[config.mk]
export PLATFORM = asap7
export DESIGN_NAME = instr_cache
export DESIGN_NICKNAME = d
export VERILOG_FILES = /design/src/rtl/instr_cache.sv
export SDC_FILE = /design/constraint.sdc
export NUM_CORES = 2
export LEC_CHECK = 0
export ABC_AREA = 0
export BUFFER_PORTS_ARGS = -buffer_cell BUFx2_ASAP7_75t_R
export CELL_PAD_IN_SITES_DETAIL_PLACEMENT = 1
export CELL_PAD_IN_SITES_GLOBAL_PLACEMENT = 1
export CORE_UTILIZATION = 38
export CORNER = BC
export DETAILED_ROUTE_END_ITERATION = 10
export PLACE_DENSITY_LB_ADDON = 0.1
export SLEW_MARGIN = 20
export SYNTH_ARGS = -nofsm -noshare
export SYNTH_HDL_FRONTEND = slang
export SYNTH_SLANG_ARGS = --single-unit
export TNS_END_PERCENT = 5
[constraint.sdc]
# times in ps, capacitances in fF
create_clock -name clk -period 945 [get_ports clk]
set_input_delay 94.5 -clock clk [delete_from_list [all_inputs] [get_ports clk]]
set_output_delay 94.5 -clock clk [all_outputs]
set_load 1 [all_outputs]
[src/rtl/instr_cache.sv]
// instr_cache: direct-mapped, read-only instruction cache for the fetch stage.
// A hit is answered combinationally from pcF. A miss stalls fetch and
// refills the whole line from backing memory over a req/valid burst.
module instr_cache #(
    parameter int DATA_WIDTH     = 32,
    parameter int SETS           = 16,
    parameter int WORDS_PER_LINE = 4
) (
    input  logic                  clk,
    input  logic                  rst,
    input  logic [DATA_WIDTH-1:0] pcF,
    input  logic                  flush,
    output logic [DATA_WIDTH-1:0] instrF,
    output logic                  stallF,
    output logic                  mem_req,
    output logic [DATA_WIDTH-1:0] mem_addr,
    input  logic                  mem_valid,
    input  logic [DATA_WIDTH-1:0] mem_rdata
);

    localparam int OFF_W = $clog2(WORDS_PER_LINE);
    localparam int IDX_W = $clog2(SETS);
    localparam int LO_W  = OFF_W + 2;
    localparam int TAG_W = DATA_WIDTH - LO_W - IDX_W;

    localparam logic [DATA_WIDTH-1:0] NOP_INSTR = DATA_WIDTH'(32'h0000_0013);
    localparam logic [OFF_W-1:0]      LAST_BEAT = OFF_W'(WORDS_PER_LINE - 1);

    typedef enum logic {
        ST_IDLE   = 1'b0,
        ST_REFILL = 1'b1
    } state_t;

    // Control state
    state_t                  state_q, state_d;
    logic                    mem_req_q, mem_req_d;
    logic [DATA_WIDTH-1:0]   mem_addr_q, mem_addr_d;
    logic [OFF_W-1:0]        cnt_q, cnt_d;
    logic [SETS-1:0]         valid_q, valid_d;
    logic                    flush_pend_q, flush_pend_d;

    // Line storage (no reset needed: valid bits gate every use)
    logic [TAG_W-1:0]        tag_q  [SETS];
    logic [DATA_WIDTH-1:0]   data_q [SETS][WORDS_PER_LINE];

    // Storage write strobes produced by the controller
    logic                    data_we;
    logic                    tag_we;
    logic [SETS-1:0]         line_sel;

    // Address fields of the current fetch and of the line being refilled
    logic [OFF_W-1:0]        pc_word;
    logic [IDX_W-1:0]        pc_idx;
    logic [TAG_W-1:0]        pc_tag;
    logic [IDX_W-1:0]        refill_idx;
    logic [TAG_W-1:0]        refill_tag;
    logic                    hit;

    // Byte offset within a word never selects anything
    logic                    unused_pc_bits;
    assign unused_pc_bits = ^pcF[1:0];

    assign pc_word    = pcF[2 +: OFF_W];
    assign pc_idx     = pcF[LO_W +: IDX_W];
    assign pc_tag     = pcF[DATA_WIDTH-1 -: TAG_W];
    assign refill_idx = mem_addr_q[LO_W +: IDX_W];
    assign refill_tag = mem_addr_q[DATA_WIDTH-1 -: TAG_W];

    // One-hot decode of the line under refill
    for (genvar gi = 0; gi < SETS; gi++) begin : g_line_sel
        assign line_sel[gi] = (refill_idx == IDX_W'(gi));
    end

    // Lookup: only IDLE may hit; anything else stalls and returns a NOP
    always_comb begin
        hit    = (state_q == ST_IDLE) && valid_q[pc_idx] && (tag_q[pc_idx] == pc_tag);
        stallF = ~hit;
        instrF = hit ? data_q[pc_idx][pc_word] : NOP_INSTR;
    end

    assign mem_req  = mem_req_q;
    assign mem_addr = mem_addr_q;

    // Next-state logic: start refill on a miss, absorb beats, handle flush
    always_comb begin
        state_d      = state_q;
        mem_req_d    = mem_req_q;
        mem_addr_d   = mem_addr_q;
        cnt_d        = cnt_q;
        valid_d      = valid_q;
        flush_pend_d = flush_pend_q;
        data_we      = 1'b0;
        tag_we       = 1'b0;

        case (state_q)
            ST_IDLE: begin
                if (flush) begin
                    valid_d = '0;
                end
                if (!hit) begin
                    state_d    = ST_REFILL;
                    mem_req_d  = 1'b1;
                    mem_addr_d = {pc_tag, pc_idx, {LO_W{1'b0}}};
                    cnt_d      = '0;
                end
            end

            ST_REFILL: begin
                // A flush during the burst must also keep the incoming line invalid
                if (flush) begin
                    valid_d      = '0;
                    flush_pend_d = 1'b1;
                end
                if (mem_req_q && mem_valid) begin
                    data_we = 1'b1;
                    cnt_d   = cnt_q + OFF_W'(1);
                    if (cnt_q == LAST_BEAT) begin
                        tag_we       = 1'b1;
                        state_d      = ST_IDLE;
                        mem_req_d    = 1'b0;
                        cnt_d        = '0;
                        flush_pend_d = 1'b0;
                        if (!flush && !flush_pend_q) begin
                            valid_d[refill_idx] = 1'b1;
                        end
                    end
                end
            end

            default: begin
                state_d   = ST_IDLE;
                mem_req_d = 1'b0;
            end
        endcase
    end

    // Control registers with synchronous reset
    always_ff @(posedge clk) begin
        if (rst) begin
            state_q      <= ST_IDLE;
            mem_req_q    <= 1'b0;
            mem_addr_q   <= '0;
            cnt_q        <= '0;
            valid_q      <= '0;
            flush_pend_q <= 1'b0;
        end else begin
            state_q      <= state_d;
            mem_req_q    <= mem_req_d;
            mem_addr_q   <= mem_addr_d;
            cnt_q        <= cnt_d;
            valid_q      <= valid_d;
            flush_pend_q <= flush_pend_d;
        end
    end

    // Line storage writes: one word per accepted beat, tag on the last beat
    always_ff @(posedge clk) begin
        for (int s = 0; s < SETS; s++) begin
            if (data_we && line_sel[s]) begin
                data_q[s][cnt_q] <= mem_rdata;
            end
            if (tag_we && line_sel[s]) begin
                tag_q[s] <= refill_tag;
            end
        end
    end

endmodule

== Word level (Yosys, flattened, before mapping) ==
Memories as Yosys holds them, arrays and structs flattened.
Cells that the tools add are included.

* $add $sub $neg: 1
* Magnitude comparators: 6
* Equal/unequal tests: 20
* Muxes and demuxes: 190
* Bitwise logic cells: 5
* Reduce and logical (&&, ||, !) cells: 74

{| class="wikitable"
|+ Operators with widths
! cell !! number
|-
| $mux 128 || 46
|-
| $reduce_or 128->1 || 15
|-
| $mux 24 || 15
|-
| $reduce_or 24->1 || 15
|-
| $mux 32 || 4
|-
| $mux 4 || 30
|-
| $mux 16 || 5
|-
| $mux 1 || 79
|-
| $bmux 32 s2 || 1
|-
| $demux 32 s2 || 1
|-
| $logic_and 1x1->1 || 38
|-
| $eq 4x4->1 const B || 8
|-
| $pmux 16 s2 || 1
|-
| $eq 24x24->1 || 1
|-
| $eq 4x3->1 const B || 4
|-
| $or 16x16->16 || 1
|-
| $lt 4x5->1 const B || 2
|-
| $eq 4x2->1 const B || 2
|-
| $ge 3x3->1 const B || 2
|-
| $mux 2 || 3
|-
| $not 2->3 || 2
|-
| $bmux 1 s4 || 1
|-
| $demux 1 s4 || 1
|-
| $eq 4x1->1 const B || 1
|-
| 13 further kinds || 18
|}

* Flip-flop bits (word level): 49
* Memory bits (writable): 2432
* Input port bits: 68
* Output and inout bits: 66
* Logic and storage cells: 304
* Memories: 2

{| class="wikitable"
|+ Memories
! memory !! depth !! bits a word !! rd ports !! clocked after Yosys merged registers in !! wr ports !! RTL line !! RTL
|-
| data_q || 16 || 128 || 1 || 0 || 1 || 44 || <nowiki>logic [DATA_WIDTH-1:0] data_q [SETS][WORDS_PER_LINE];</nowiki>
|-
| tag_q || 16 || 24 || 1 || 0 || 1 || 43 || <nowiki>logic [TAG_W-1:0] tag_q [SETS];</nowiki>
|}

== Longest topological paths before layout ==
* Depth after elaboration: 23
* Mapped depth: 15
* Depth with buffers taken out: 9

== Least setup slack after synthesis ==
No wires, ideal clock.

* Kind: input-to-output
* Start point: in pcF[5]
* End point: out instrF[11]
* Arrival time: 363.7 ps
* Required time: 850.5 ps
* Path slack: 486.8 ps
* Stages on the path: 13
* Buffers on the path: 4
* Cell sequence: BUFx6f BUFx12f BUFx4f AND2x2 AO21x1 AO32x1 OA33x2 NAND2x1 AND4x1 AND5x1 AND5x2 BUFx2 OA21x2

* Cells in the longest elaborated chain, start to end: 5
* Elaborated cells on any way between the ends: 11
* Those cells by class: 1 x eq/ne; 6 x mux; 2 x reduce/logical; 2 x memory

{| class="wikitable"
|+ Ends and longest elaborated chain
! element !! RTL line !! RTL
|-
| start, declared || 11 || <nowiki>input logic [DATA_WIDTH-1:0] pcF,</nowiki>
|-
| $mem_v2 16x128 or $bmux 1 s4 (tied branches) || - ||
|-
| $bmux 32 s2 or $mux 1 (tied branches) || 78, 76 ||
|-
| $mux 32 (implied by the code) or $logic_and 1x1->1 (tied branches) (2 in series) || 78, 76 ||
|-
| $mux 32 (*) || 78 || <nowiki>instrF = hit ? data_q[pc_idx][pc_word] : NOP_INSTR;</nowiki>
|-
| end, declared || 13 || <nowiki>output logic [DATA_WIDTH-1:0] instrF,</nowiki>
|}

Every way passes the cells marked *; elsewhere a longest branch is shown, timed or not. The select of a mux whose other input is x is not followed.

== Worst setup path after layout ==
* Start point: in pcF[4]
* End point: out instrF[2]

The elaborated chain is that of the path after synthesis.

==> results.json <==
{
  "synth_xor_area_share_pct": 0.0566,
  "cts_tree": "built",
  "ys_warn_count": 1,
  "clkTransAtPathRegs_ps": 13,
  "die_w_um": 68.9,
  "cts_setup_buffers": 0,
  "fin_nets": 12800,
  "htreeDepth": 4,
  "grt_use_total_pct": 12.1,
  "start_kind": "input pin",
  "setup_violations": 0,
  "drive_above_1_share_pct": 21.1,
  "pwr_density_cell_nw_per_um2": 5370,
  "via_count": 119000,
  "wl_per_cell_um": 3.64,
  "tightest_slew_ps": 360,
  "irDropWorstVdd_mv": 2.54,
  "synth-async-reset-ratio_pct": 0,
  "initial_core_util_pct": 38.1,
  "fin_setup_tns_ps": 0,
  "fmax_ghz": 1.28,
  "ant_nets": 0,
  "post-route-period-util_pct": 82.6,
  "synth_area_leaders": "DFFHQNx1, AO21x1, NOR2x1",
  "cts_made_buffers": 144,
  "postSynthAreaPerCell_um2": 0.125,
  "yosysSeqAreaShare_pct": 42.6,
  "fp.dieH_um": 68.9,
  "hold_path.class": "input pin to flop",
  "synth_compound_area_share_pct": 26.8,
  "synth_area_leader_cell": "DFFHQNx1",
  "synth.most_common_cell": "AO21x1",
  "cts_buffer_depth": 4,
  "hold_viol": 0,
  "wl_um": 49400,
  "gr-total-overflow": 0,
  "arrival_ps": 686,
  "finClkSkew_ps": 11.2,
  "route.detailed.drc": 0,
  "yosys_register_bits": 2481,
  "synth_top_area_share_pct": 42.6,
  "placed_cells": 13300,
  "synth_comb_area_leader": "compound AO/OA/AOI/OAI gates",
  "final_cells": 13600,
  "slew_headroom_pct": -12.4,
  "antenna_cells": 0,
  "synth-simple-area-share_pct": 23.4,
  "status": "finished with violations",
  "synth_area_um2": 1700,
  "cp_max_fo": 77,
  "leakagePower_nw": 1180,
  "drt-initial-drc-count": 2251,
  "die_area_um2": 4740,
  "first_global_vias": 109000,
  "insertion_delay_ps": 102,
  "crit_type": "input pin to output pin",
  "place.gp.congestion": 0.575,
  "numClockSinks": 2481,
  "grt_pass1_wl_um": 70100,
  "core_um2": 4450,
  "grt_max_degree": 129,
  "post-route-util_pct": 39.1,
  "ys_types": 43,
  "vias_per_cell": 8.75,
  "ios": 134,
  "cp.required_ps": 851,
  "dp_hpwl_um": 28700,
  "rsz0062_at_grt": "no",
  "maxCapViolCount": 0,
  "area_delta_synth_final_pct": 2.39,
  "first_pass_iters": 7,
  "failed_checks": "max-slew violations",
  "p_total_mw": 9.35,
  "cts_hold_buf": 5,
  "row_count": 247,
  "cp-end-kind": "output pin",
  "period_minus_slack_ps": 780,
  "yosys-top-cells-count": "AO21x1, DFFHQNx1, NOR2x1, BUFx2, NAND2x1",
  "n_fill_cell": 25300,
  "cts_resized": 0,
  "postSynthCellCount": 13600,
  "final-max-slew-violation-count": 34,
  "clock-root-buffer": "BUFx16f",
  "synthFlopType": "DFFHQNx1",
  "io_buffers": 127,
  "synthAdderAreaFrac_pct": 0
}
[per-layer routing]
metal / vias up / GRT usage [%] / routed length (µm)
M7: - / 0 / 0
M6: 0 / 0 / 0
M5: 2 / 1.44 / 842
M4: 431 / 1.87 / 3090
M3: 4868 / 25.8 / 24500
M2: 69900 / 29.3 / 21000
M1: 43500 / - / -
[worst paths after layout]
kind / start / to / slack (ps) / depth (start not counted)
worst min-delay path: mem_rdata[16] / data_q[0][80] / 26 / 2
worst min register to register: tag_q[7][6] / tag_q[7][6] / 44 / 2
worst max register to register: state_q / data_q[1][55] / 456 / 9
worst max-delay path: pcF[4] / instrF[2] / 165 / 13
[final cells by class]
type	count	area, µm²	area share (%)
Multi-Input combinational cell	9263	856	49.2
Sequential cell	2481	723	41.6
Clock buffer	227	78.6	4.52
Timing Repair Buffer	352	35.8	2.05
Tap cell	743	21.7	1.25
Inverter	478	21.3	1.22
Clock inverter	24	2.73	0.157
Tie cell	4	0.175	0.0101
[sequential cells by signal (all words and copies together), names as in the netlist]
| signal | cells |
|---|---|
| mem_req | 1 |
| tag_q | 384 |
| data_q | 2048 |
| flush_pend_q | 1 |
| cnt_q | 2 |
| mem_addr | 28 |
| valid_q | 16 |
| state_q | 1 |
[worst max-delay path, cell delays in order]
cell	delay [ps]
BUFx8	26
INVx13	40
BUFx6f	54
OA211x2	42
OA21x2	19
OR4x1	26
AND5x1	34
NOR2x1	12
AND5x1	33
AND5x2	41
BUFx3	40
AND3x1	27
BUFx2	16
[metrics by stage]
step | hold slack (ps) | area (µm²) | setup slack, ps
finish | 26.1 | 1740 | 165
global route | 13.2 | 1740 | 155
CTS | 0.667 | 1730 | 221
detailed placement | 43.8 | 1650 | 222
global placement | 43.8 | 1650 | 223
floorplan | 43.0 | 1700 | 487
[report_power, final]
part           switching [mW]  internal [mW]  leakage, nW
combinational           0.503          0.471          780
sequential              0.129           4.25          321
clock                    1.51           2.48         81.8
total                    2.14           7.20         1180
[cell usage in the layout, fill, tap and decap left out, drive strengths merged, types with 8 or more instances in the layout]
cell and n:
AO21 3360, DFFHQN 2481, NOR2 1934, NAND2 1040, AND2 881, BUF 579
OA211 532, OA21 514, INV 499, AND3 288, OR3 209, OAI21 125
AOI21 56, OR2 54, AO33 37, OR4 31, AO22 31, AO211 30
AND4 21, NOR3 18, AOI211 17, AO221 14, NAND3 12, AO32 11
AND5 11, OR5 10, OAI22 8
[logic make-up (layout without fill, tap and decap cells)]
kind of cell	after synthesis	after routing
AOI/OAI and AO/OA	4748	4748
xor gates and xnor gates	6	6
buffers and inverters	1825	1081
DFF	2481	2481
other	1	4
and+or+nand+nor	4509	4509
Note: power is estimated with default switching activity, not from simulation.
